==> config.mk <==
export PLATFORM = ihp-sg13g2
export DESIGN_NAME = mem_arbiter
export DESIGN_NICKNAME = d
export VERILOG_FILES = /design/src/rtl/mem_arb_pkg.sv /design/src/rtl/mem_arbiter_rr_pick2.sv /design/src/rtl/mem_arbiter.sv
export SDC_FILE = /design/constraint.sdc
export NUM_CORES = 1
export LEC_CHECK = 0
export BUFFER_PORTS_ARGS = -buffer_cell sg13g2_buf_1
export CORE_ASPECT_RATIO = 1.4
export CORE_MARGIN = 24
export CORE_UTILIZATION = 54
export DETAILED_ROUTE_END_ITERATION = 16
export MAX_ROUTING_LAYER = Metal4
export PLACE_DENSITY = 0.95
export SLEW_MARGIN = 20
export SYNTH_ARGS = -nofsm -noshare
export SYNTH_HDL_FRONTEND = slang
export SYNTH_HIERARCHICAL = 1
export SYNTH_SLANG_ARGS = --single-unit
==> constraint.sdc <==
create_clock -name clk -period 2.8 [get_ports clk]
set_clock_uncertainty 0.2 [all_clocks]
set_input_delay 0.42 -clock clk [delete_from_list [all_inputs] [get_ports clk]]
set_output_delay 0.42 -clock clk [all_outputs]
set_load 0.03 [all_outputs]
==> src/rtl/mem_arb_pkg.sv <==
// mem_arb_pkg: shared types and constants for the memory-port arbiter.
// Latency: n/a (declarations only).
// Backpressure: n/a.
// Contents: FSM state encoding, requester IDs, default bus widths.
package mem_arb_pkg;

  localparam int DEF_DATA_W = 32;
  localparam int DEF_ADDR_W = 16;

  typedef enum logic [1:0] {
    IDLE   = 2'd0,
    ACCESS = 2'd1,
    RESP   = 2'd2
  } state_e;

  localparam logic REQ_CPU = 1'b0;
  localparam logic REQ_AUX = 1'b1;

endpackage

==> src/rtl/mem_arbiter_rr_pick2.sv <==
// rr_pick2: combinational two-way winner selection for the memory arbiter.
// Latency: purely combinational.
// Backpressure: none; the caller decides when a pick is consumed.
// Ports: req_i[1:0] requests, last_grant_i previous winner;
//        grant_id_o winner, grant_valid_o any request present.
// Build option: MEM_ARB_FIXED_PRIO_EN makes requester 0 win every tie
// (last_grant_i is then ignored and requester 1 can starve).
module rr_pick2
  import mem_arb_pkg::*;
(
  input  logic [1:0] req_i,
  input  logic       last_grant_i,
  output logic       grant_id_o,
  output logic       grant_valid_o
);

  always_comb begin
    grant_valid_o = |req_i;
    grant_id_o    = REQ_CPU;
    if (req_i == 2'b10) begin
      grant_id_o = REQ_AUX;
    end else if (req_i == 2'b11) begin
`ifdef MEM_ARB_FIXED_PRIO_EN
      grant_id_o = REQ_CPU;
`else
      // Tie: whoever did not win last time goes next.
      grant_id_o = ~last_grant_i;
`endif
    end
  end

endmodule

==> src/rtl/mem_arbiter.sv <==
// mem_arbiter: shares one synchronous memory port between two req/ack masters.
// Latency: grant on the IDLE edge, one ACCESS cycle, ack pulse the cycle after (3 cycles/txn).
// Backpressure: requester holds req until its ack; the loser waits for the next IDLE.
// Ports: clk, reset (sync, active high); rN_req/rN_we/rN_addr/rN_wdata in and
//        rN_ack/rN_rdata out for N=0 (CPU) and N=1 (aux master);
//        mem_addr/mem_wdata/mem_write out to the memory, mem_rdata back from it.
// Build option: MEM_ARB_FIXED_PRIO_EN selects fixed priority (requester 0 wins ties).
module mem_arbiter
  import mem_arb_pkg::*;
#(
  parameter int DATA_W = DEF_DATA_W,
  parameter int ADDR_W = DEF_ADDR_W
) (
  input  logic              clk,
  input  logic              reset,
  input  logic              r0_req,
  input  logic              r0_we,
  input  logic [ADDR_W-1:0] r0_addr,
  input  logic [DATA_W-1:0] r0_wdata,
  output logic              r0_ack,
  output logic [DATA_W-1:0] r0_rdata,
  input  logic              r1_req,
  input  logic              r1_we,
  input  logic [ADDR_W-1:0] r1_addr,
  input  logic [DATA_W-1:0] r1_wdata,
  output logic              r1_ack,
  output logic [DATA_W-1:0] r1_rdata,
  output logic [ADDR_W-1:0] mem_addr,
  output logic [DATA_W-1:0] mem_wdata,
  output logic              mem_write,
  input  logic [DATA_W-1:0] mem_rdata
);

  state_e            state_q;
  logic              last_grant_q;
  logic              owner_q;
  logic              we_q;
  logic [ADDR_W-1:0] mem_addr_q;
  logic [DATA_W-1:0] mem_wdata_q;
  logic              mem_write_q;
  logic              r0_ack_q;
  logic              r1_ack_q;
  logic [DATA_W-1:0] r0_rdata_q;
  logic [DATA_W-1:0] r1_rdata_q;

  logic              grant_id;
  logic              grant_vld;
  logic              sel_we_d;
  logic [ADDR_W-1:0] sel_addr_d;
  logic [DATA_W-1:0] sel_wdata_d;

  rr_pick2 u_pick (
    .req_i         ({r1_req, r0_req}),
    .last_grant_i  (last_grant_q),
    .grant_id_o    (grant_id),
    .grant_valid_o (grant_vld)
  );

  // Fields of whichever requester the picker chose this cycle.
  always_comb begin
    sel_we_d    = (grant_id == REQ_AUX) ? r1_we    : r0_we;
    sel_addr_d  = (grant_id == REQ_AUX) ? r1_addr  : r0_addr;
    sel_wdata_d = (grant_id == REQ_AUX) ? r1_wdata : r0_wdata;
  end

  always_ff @(posedge clk) begin
    if (reset) begin
      state_q      <= IDLE;
      last_grant_q <= REQ_AUX;  // so requester 0 wins the first tie
      owner_q      <= REQ_CPU;
      we_q         <= 1'b0;
      mem_addr_q   <= '0;
      mem_wdata_q  <= '0;
      mem_write_q  <= 1'b0;
      r0_ack_q     <= 1'b0;
      r1_ack_q     <= 1'b0;
      r0_rdata_q   <= '0;
      r1_rdata_q   <= '0;
    end else begin
      // Write enable and acks are single-cycle pulses by default.
      mem_write_q <= 1'b0;
      r0_ack_q    <= 1'b0;
      r1_ack_q    <= 1'b0;
      case (state_q)
        IDLE: begin
          if (grant_vld) begin
            owner_q      <= grant_id;
            last_grant_q <= grant_id;
            we_q         <= sel_we_d;
            mem_addr_q   <= sel_addr_d;
            mem_wdata_q  <= sel_wdata_d;
            mem_write_q  <= sel_we_d;
            state_q      <= ACCESS;
          end
        end
        ACCESS: begin
          // Read data is captured only into the owner's register, and only on reads.
          if (owner_q == REQ_AUX) begin
            r1_ack_q <= 1'b1;
            if (!we_q) r1_rdata_q <= mem_rdata;
          end else begin
            r0_ack_q <= 1'b1;
            if (!we_q) r0_rdata_q <= mem_rdata;
          end
          state_q <= RESP;
        end
        RESP:    state_q <= IDLE;
        default: state_q <= IDLE;
      endcase
    end
  end

  assign mem_addr  = mem_addr_q;
  assign mem_wdata = mem_wdata_q;
  assign mem_write = mem_write_q;
  assign r0_ack    = r0_ack_q;
  assign r1_ack    = r1_ack_q;
  assign r0_rdata  = r0_rdata_q;
  assign r1_rdata  = r1_rdata_q;

endmodule

Word-level counts from Yosys, hierarchy flattened:

Index checks and enable logic that the tools add are counted.

* logic and storage cells: 37
* input bits: 134
* flip-flop bits (word level): 120
* output and inout bits: 115

* muxes and demuxes: 9
* bitwise operators: 6
* equal/unequal tests: 4
* reduce and logical (&&, ||, !) cells: 7

Operator list (count)
* 32-bit 2-to-1 mux: 1
* 16-bit 2-to-1 mux: 1
* 1-bit NOT: 6
* 3-bit AND reduction: 2
* 1-bit 2-to-1 mux: 5
* 2-bit equality test (second input constant): 2
* 2-bit case mux with 2 select lines: 1
* 2-bit OR reduction: 2
* 3-bit OR reduction: 1
* 2-bit by 1-bit equality test with 1-bit output (second input constant): 1
* 2-bit zero test: 1
* 2-bit 2-to-1 mux: 1
* 2-bit inequality test (second input constant): 1
* 2-bit AND reduction: 1

Depth between registers and ports, before layout:

Gate-level depths: netlist of run 1.

* depth in word-level cells: 4
* gate-level depth with buffers: 7
* depth with buffers taken out: 5

Modules after synthesis:

The synthesis of run 1 kept the hierarchy.

Modules (own cells, without submodules)
* mem_arbiter: area each 10603.4 um2, cells each 538, seq. area each 5878.7 um2, times used 1
* rr_pick2: area each 23.6 um2, cells each 3, seq. area each 0.0 um2, times used 1

Worst setup path before layout of run 1:

No wires, ideal clock.

* path type: in2reg
* start point: input port r1_req
* end point: register we_q
* data arrival time: 1.082 ns
* required time: 2.481 ns
* stages on the path: 7
* buffers on the path: 2
* setup time: 0.119 ns
* slack: 1.399 ns
* cells stage by stage: inv_1 a21oi_1 buf_2 buf_2 mux2_1 and3_1 a21o_1

* cells in the longest elaborated chain, start to end: 4
* elaborated cells on any way between the ends: 7
* classes of those cells: eq/ne (2); mux (3); reduce/logical (2)

Ends and longest elaborated chain
* from (decl): line mem_arbiter.sv:22 `input logic r1_req,`
* 2-bit equality test: line mem_arbiter_rr_pick2.sv:22 `end else if (req_i == 2'b11) begin`
* 1-bit 2-to-1 mux: line mem_arbiter_rr_pick2.sv:22
* 1-bit 2-to-1 mux (*): line mem_arbiter_rr_pick2.sv:20 `if (req_i == 2'b10) begin`
* via grant_id: line mem_arbiter.sv:46 `logic grant_id;`
* 1-bit 2-to-1 mux (*): line mem_arbiter.sv:61 `sel_we_d = (grant_id == REQ_AUX) ? r1_we : r0_we;`
* to (signal assigned): line mem_arbiter.sv:89 `we_q <= sel_we_d;`
* to (decl): line mem_arbiter.sv:37 `logic we_q;`

The timed path passes the listed nets; every way through them passes the cells marked *.
A chain may end at the register's enable or synchronous reset.

Worst setup path after layout of run 1:

* start point: register state_q[1]
* end point: register r0_rdata_q[5], in the netlist r0_rdata[5]

* cells in the longest elaborated chain, start to end: 2

Ends and longest elaborated chain
* from (decl): line mem_arbiter.sv:34 `state_e state_q;`
* from (signal assigned): line mem_arbiter.sv:68 `state_q <= IDLE;`
* from (signal assigned): line mem_arbiter.sv:93 `state_q <= ACCESS;`
* from (signal assigned): line mem_arbiter.sv:105 `state_q <= RESP;`
* 2-bit by 1-bit equality test with 1-bit output: line mem_arbiter.sv:84 `case (state_q)`
* 3-bit AND reduction (no source line)
* to (signal assigned): line mem_arbiter.sv:103 `if (!we_q) r0_rdata_q <= mem_rdata;`
* to (decl): line mem_arbiter.sv:43 `logic [DATA_W-1:0] r0_rdata_q;`

Every way passes these cells.

==> out/qor.yml, run 1 <==
route:
  drt_iter0_drc: 202
  post_drt_wl_per_cell_um: 27.24
  drc: 0
  drt_first_pass_iters: 5
  ant_nets: 0
  dr_total_vias: 5029
  wl_mm: 26.69
  vias_per_cell: 5.132
clocking:
  clock_path_buffers: 3
  insertion_delay_ns: 0.36
  post_cts_resized: 0
  clk_pin_slew_worst_paths_ns: 0.02
  cts_root_buf: "buf_8"
  htree_num_levels: 5
  cts_tree: "done"
  postCtsHoldBufs: 0
  cts_sinks: 120
  numCtsBuffers: 49
  postCtsSetupRepairBufs: 0
logic_synthesis:
  synth.most_common_cell: "dfrbpq_1"
  synth_area_leaders: "dfrbpq_1, mux2_1, nor2b_1"
  yosysWarnings: 4
  synth-seq-cells: 120
  syn_area_um2: 10630
  synth_top_area_share_pct: 55.32
  syn_avg_cell_area_um2: 19.64
  synth_cells: 541
  synth_common_cells: "dfrbpq_1, mux2_1, nor2b_1"
  yosys.area.top_type: "dfrbpq_1"
  yosys_most_used_dff: "dfrbpq_1"
  ys_seq_area_share_pct: 55.32
  yosysUniqueCellTypes: 23
critical_path:
  cp_max_fo: 8
  worstReg2RegEnd: "r0_rdata[5]"
  crit_chain: "nand2b_2 -> nor3_2 -> buf_1 -> buf_1 -> mux2_1"
  crit_start: "state_q[1]"
  end_kind: "register"
  startpoint_type: "register"
  critical_path_arrival_ns: 1.75
  ff2ff_setup_slack_ns: 1.09
  max_stage_delay_ns: 0.35
  crit_top_cell: "buf_1"
  slowest_stage: "nor3_2"
  cp_data_required_time_ns: 2.84
  reg2regPathDepth: 5
  criticalPathCategory: "reg2reg"
  r2r-start: "state_q[1]"
status:
  status: "complete, but fails checks"
  violations: "fanout limit"
cells_and_area:
  nFillCells: 748
  area_growth_pct: 39.41
  final_nets: 1108
  antenna_cells: 0
  multiInputGateArea_um2: 4021
  drive_gt1_share_pct: 5.714
  seq_area_um2: 5879
  instances_no_fill: 980
sta:
  setup-tns-final_ns: 0
  post-route-min-period_ns: 1.706
  setup_viol: 0
  slew_viol_final: 0
  max-slew-margin-rel_pct: 83.14
  timing.fmax_mhz: 586.1
  hold_viol_final: 0
  grt_setup_unrepaired: "no"
  drv_fanout: 1
  holdWs_ns: 0.09683
  fin_crit_sh_pct: 60.93
  worstMarginPinSlew_ns: 0.4227
place:
  port_buffers: 248
  dpl.hpwl_mm: 21.02
  place_congestion: 0.7877
  post-place-cells: 923
floorplan:
  ios: 249
  start_util_pct: 55.15
  die_h_um: 214.0
  die-area_um2: 35640
  dieWidth_um: 166.6
  coreArea_um2: 19270
  num_rows: 43
  nWellTaps: 0
min_path:
  min_to: "mem_wdata[22]"
  min_from: "mem_wdata[22]"
  hold_depth: 2
  min_path_type: "reg2reg"
grt:
  globalRouteOverflowTotal: 0
  grt_pass1_vias: 5222
  grt_pass1_wl_mm: 39.26
  grt_antenna_before_repair: 0
  grt_usage_pct: 13.73
  grt_max_degree: 17
pwr:
  vdd.ir_drop.worst_uv: 7136
  sw_frac_of_total_pct: 18.77
  p_clk_share_pct: 43.8
  p_leak_uw: 0.3973
  combPwrFrac_pct: 9.7
  power_switching_uw: 1009
  p_per_area_nw_per_um2: 363.0
  p_seq_share_pct: 46.5
  internal_power_uw: 4367
  total_power_uw: 5377
job:
  cap_viol_max_count: 0
## worst max path at each step
stage | endpoint | slack [ns]
4_1_cts | r0_rdata[3] | 1.06
3_5_place_dp | r1_rdata[9] | 0.84
6_report | r0_rdata[5] | 1.09
2_1_floorplan | we_q | 1.40
3_3_place_gp | r0_rdata[3] | 0.92
5_1_grt | r0_rdata[3] | 0.97
## cells by family after synthesis
| group | synth area share (%) |
|---|---|
| simple gates | 13.74 |
| compound gates | 4.764 |
| other cells | 0.06829 |
| mux | 19.33 |
| flops | 55.32 |
| buf+inv | 6.778 |
## state kept, by name, summed over array words and instances, names as in the netlist, 2 cells and up
register   flops
r1_rdata      32
r0_rdata      32
mem_addr      16
mem_wdata     32
state_q        2
## power by group through the flow
stage	combinational [µW]	clock, µW	sequential, µW
6_report	520	2360	2500
5_1_grt	559	2450	2510
4_1_cts	516	2370	2500
3_5_place_dp	507	0	2520
3_3_place_gp	495	0	2510
2_1_floorplan	264	0	2600
## final cells by class
type | instances | share of cell area (%)
sequential | 120 | 39.68
clock inverter | 8 | 0.2939
inverter | 50 | 1.837
timing repair buffer | 306 | 15.02
multi-input combinational | 327 | 27.14
tie | 120 | 5.879
clock buffer | 49 | 10.15
## per-stage QoR
stage               instance area (µm²)  setup slack [ns]  util, %
finish                            14810             1.094    76.88
global route                      14810            0.9668    76.88
CTS                               14810             1.060    76.88
detailed placement                13270            0.8414    68.84
global placement                  13270            0.9185    68.84
floorplan                         11490             1.399        -
## layer usage
metal / global-route usage (%) / vias up / wire [µm]
Metal5: - / - / 0
Metal4: 0.2291 / 0 / 737
Metal1: - / 2653 / -
Metal2: 24.27 / 2247 / 13750
Metal3: 15.97 / 129 / 12210
## cell usage in the layout (no fill, tap or decap)
cell,Yosys,routed
a21o_1,2,2
a21oi_1,3,3
and2_1,2,2
and3_1,1,1
buf_1,16,304
buf_16,0,16
buf_2,21,2
buf_8,6,33
dfrbpq_1,120,120
inv_1,50,58
mux2_1,111,111
mux2_2,2,2
nand2b_1,1,1
nand2b_2,1,1
nand3_1,49,49
nand3b_1,1,1
nor2_1,2,2
nor2b_1,98,98
nor3_1,1,1
nor3_2,1,1
o21ai_1,50,50
or2_1,1,1
or2_2,1,1
tiehi,1,120
## worst max-delay path: cells and delay by family, from the launching register on
| family | cells | cell delay [ns] |
|---|---|---|
| muxes | 1 | 0.20 |
| and+or+nand+nor | 2 | 0.48 |
| DFF | 1 | 0.18 |
| buffers and inverters | 2 | 0.52 |
(Power assumes the default switching activity.)
==> inputs of run 2 (changes only) <==
- CORE_UTILIZATION: 54 -> 50
- PLACE_DENSITY: 0.95 -> 0.91
- clock period: 2.8 -> 1.7 ns (I/O delays scaled with it)
==> out/qor.yml, run 2 (synthesis results as in run 1) <==
status:
  status: "complete, but fails checks"  # unchanged
  violations: "fanout limit"  # unchanged
critical_path:
  critical_path_arrival_ns: 1.69  # was 1.75 ns
  end_kind: "register"  # unchanged
  cp_data_required_time_ns: 1.71  # was 2.84 ns
  cp_max_fo: 8  # unchanged
  startpoint_type: "register"  # unchanged
  criticalPathCategory: "reg2reg"  # unchanged
  reg2regPathDepth: 7  # was 5
pwr:
  p_per_area_nw_per_um2: 552.6  # was 363.0 nW/µm²
  total_power_uw: 9172  # was 5377 µW
  p_leak_uw: 0.4138  # was 0.3973 µW
  vdd.ir_drop.worst_uv: 9785  # was 7136 µV
place:
  post-place-cells: 934  # was 923
  preCtsSetupSlack_ns: 0.2131  # was 0.8414 ns
  dpl.hpwl_mm: 21.08  # was 21.02 mm
  place_congestion: 0.7470  # was 0.7877
  port_buffers: 248  # unchanged
cells_and_area:
  drive_gt1_share_pct: 6.514  # was 5.714%
  instances_no_fill: 1090  # was 980
  layout_commonest_cell: "buf_1"  # unchanged
  antenna_cells: 0  # unchanged
  area_growth_pct: 56.19  # was 39.41%
  final_nets: 1218  # was 1,108
  most-common-layout-cells: "buf_1, tiehi, dfrbpq_1"  # was buf_1, dfrbpq_1, tiehi
sta:
  grt_setup_unrepaired: "no"  # unchanged
  post-route-min-period_ns: 1.679  # was 1.706 ns
  fin_ws_ns: 0.02140  # was 1.094 ns
  setup-tns-final_ns: 0  # unchanged
  timing.fmax_mhz: 595.7  # was 586.1 MHz
  slew_viol_final: 0  # unchanged
  setup_viol: 0  # unchanged
  fin_crit_sh_pct: 98.74  # was 60.93%
  drv_fanout: 1  # unchanged
  max-slew-margin-rel_pct: 86.83  # was 83.14%
  hold_viol_final: 0  # unchanged
  worstMarginPinSlew_ns: 0.3302  # was 0.4227 ns
floorplan:
  dieWidth_um: 171.2  # was 166.6 µm
  num_rows: 44  # was 43
  coreArea_um2: 20440  # was 19,270 µm²
  die_h_um: 220.5  # was 214.0 µm
  start_util_pct: 52.00  # was 55.15%
  nWellTaps: 0  # unchanged
  die-area_um2: 37750  # was 35,640 µm²
  ios: 249  # unchanged
job:
  cap_viol_max_count: 0  # unchanged
route:
  ant_nets: 0  # unchanged
  dr_total_vias: 6213  # was 5,029
  drt_first_pass_iters: 5  # unchanged
  drc: 0  # unchanged
  drt_iter0_drc: 491  # was 202
  post_drt_wl_per_cell_um: 33.20  # was 27.24 µm
  vias_per_cell: 5.700  # was 5.132
  wl_mm: 36.18  # was 26.69 mm
clocking:
  clk_pin_slew_worst_paths_ns: 0.02  # about the same
  cts_root_buf: "buf_8"  # unchanged
  cts_tree: "done"  # unchanged
  numCtsBuffers: 49  # unchanged
  htree_num_levels: 5  # unchanged
  cts_sinks: 120  # unchanged
  insertion_delay_ns: 0.36  # about the same
  clock_path_buffers: 3  # unchanged
min_path:
  min_path_type: "in2reg"  # was reg2reg
  hold_depth: 4  # was 2
grt:
  grt_antenna_before_repair: 0  # unchanged
  grt_pass1_vias: 6220  # was 5,222
  grt_usage_pct: 17.23  # was 13.73%
  globalRouteOverflowTotal: 0  # unchanged
  grt_max_degree: 17  # unchanged
  grt_pass1_wl_mm: 51.20  # was 39.26 mm
-- run 2: cell types whose count changed in the layout (fill, tap and decap cells not counted) --
| cell | delta |
|---|---|
| a21oi_2 | +1 |
| buf_2 | +6 |
| buf_1 | -2 |
| dlygate4sd3_1 | +99 |
| buf_4 | +5 |
| dfrbpq_1 | -1 |
| a21oi_1 | -1 |
| dfrbpq_2 | +1 |
| buf_8 | +2 |
-- run 2: metal layers --
| metal | wire [µm] | share of wire [%] | track usage [%] | vias up |
|---|---|---|---|---|
| Metal5 | 0 | 0 | - | - |
| Metal1 | - | - | - | 2863 |
| Metal4 | 3786 | 10 | 2.194 | 0 |
| Metal2 | 17440 | 48 | 31.43 | 2891 |
| Metal3 | 14960 | 41 | 17.88 | 459 |
-- run 2: per-stage QoR --
step / area [µm²] / hold WS (ns) / util [%]
final: 16600 / 0.01444 / 81.21
after global routing: 16600 / 0.006193 / 81.21
after CTS: 16560 / 0.001776 / 81.01
after detailed placement: 13390 / 0.08776 / 65.53
after global placement: 13390 / 0.08517 / 65.53
after floorplan: 11490 / 0.08448 / -
-- run 2: worst max-delay path: stages, from the launching register on --
cell	delay, ns
dfrbpq_2	0.20
a21oi_2	0.11
buf_8	0.12
buf_4	0.13
mux2_1	0.12
dlygate4sd3_1	0.39
nand3_1	0.14
o21ai_1	0.11
-- run 2: worst paths after layout --
| path | start | to | slack [ns] |
|---|---|---|---|
| worst max-delay path | last_grant_q | mem_wdata[5] | 0.02 |
| worst min-delay path | r1_addr[2] | mem_addr[2] | 0.01 |
| worst max register to register | last_grant_q | mem_wdata[5] | 0.02 |
| worst min register to register | mem_wdata[22] | mem_wdata[22] | 0.09 |
-- run 2: what timing repair did --
action | in CTS | in global routing
gates resized for setup | 0 | 9
endpoints found under the hold margin | 99 | 0
setup endpoints to repair | 0 | 13
hold buffers | 99 | 0
setup buffers | 0 | 0
-- run 2: power breakdown --
group          internal, µW  switching (µW)
Clock                  2800            1130
Sequential             4060            72.2
Combinational           494             619
Total                  7350            1820
-- run 2: layout make-up --
cell class	count	area [µm²]
multi-input combinational	327	4026
fill	645	3839
inverter	50	272.2
tie	120	870.9
sequential	120	5880
clock buffer	49	1504
clock inverter	8	43.55
timing repair buffer	416	4001
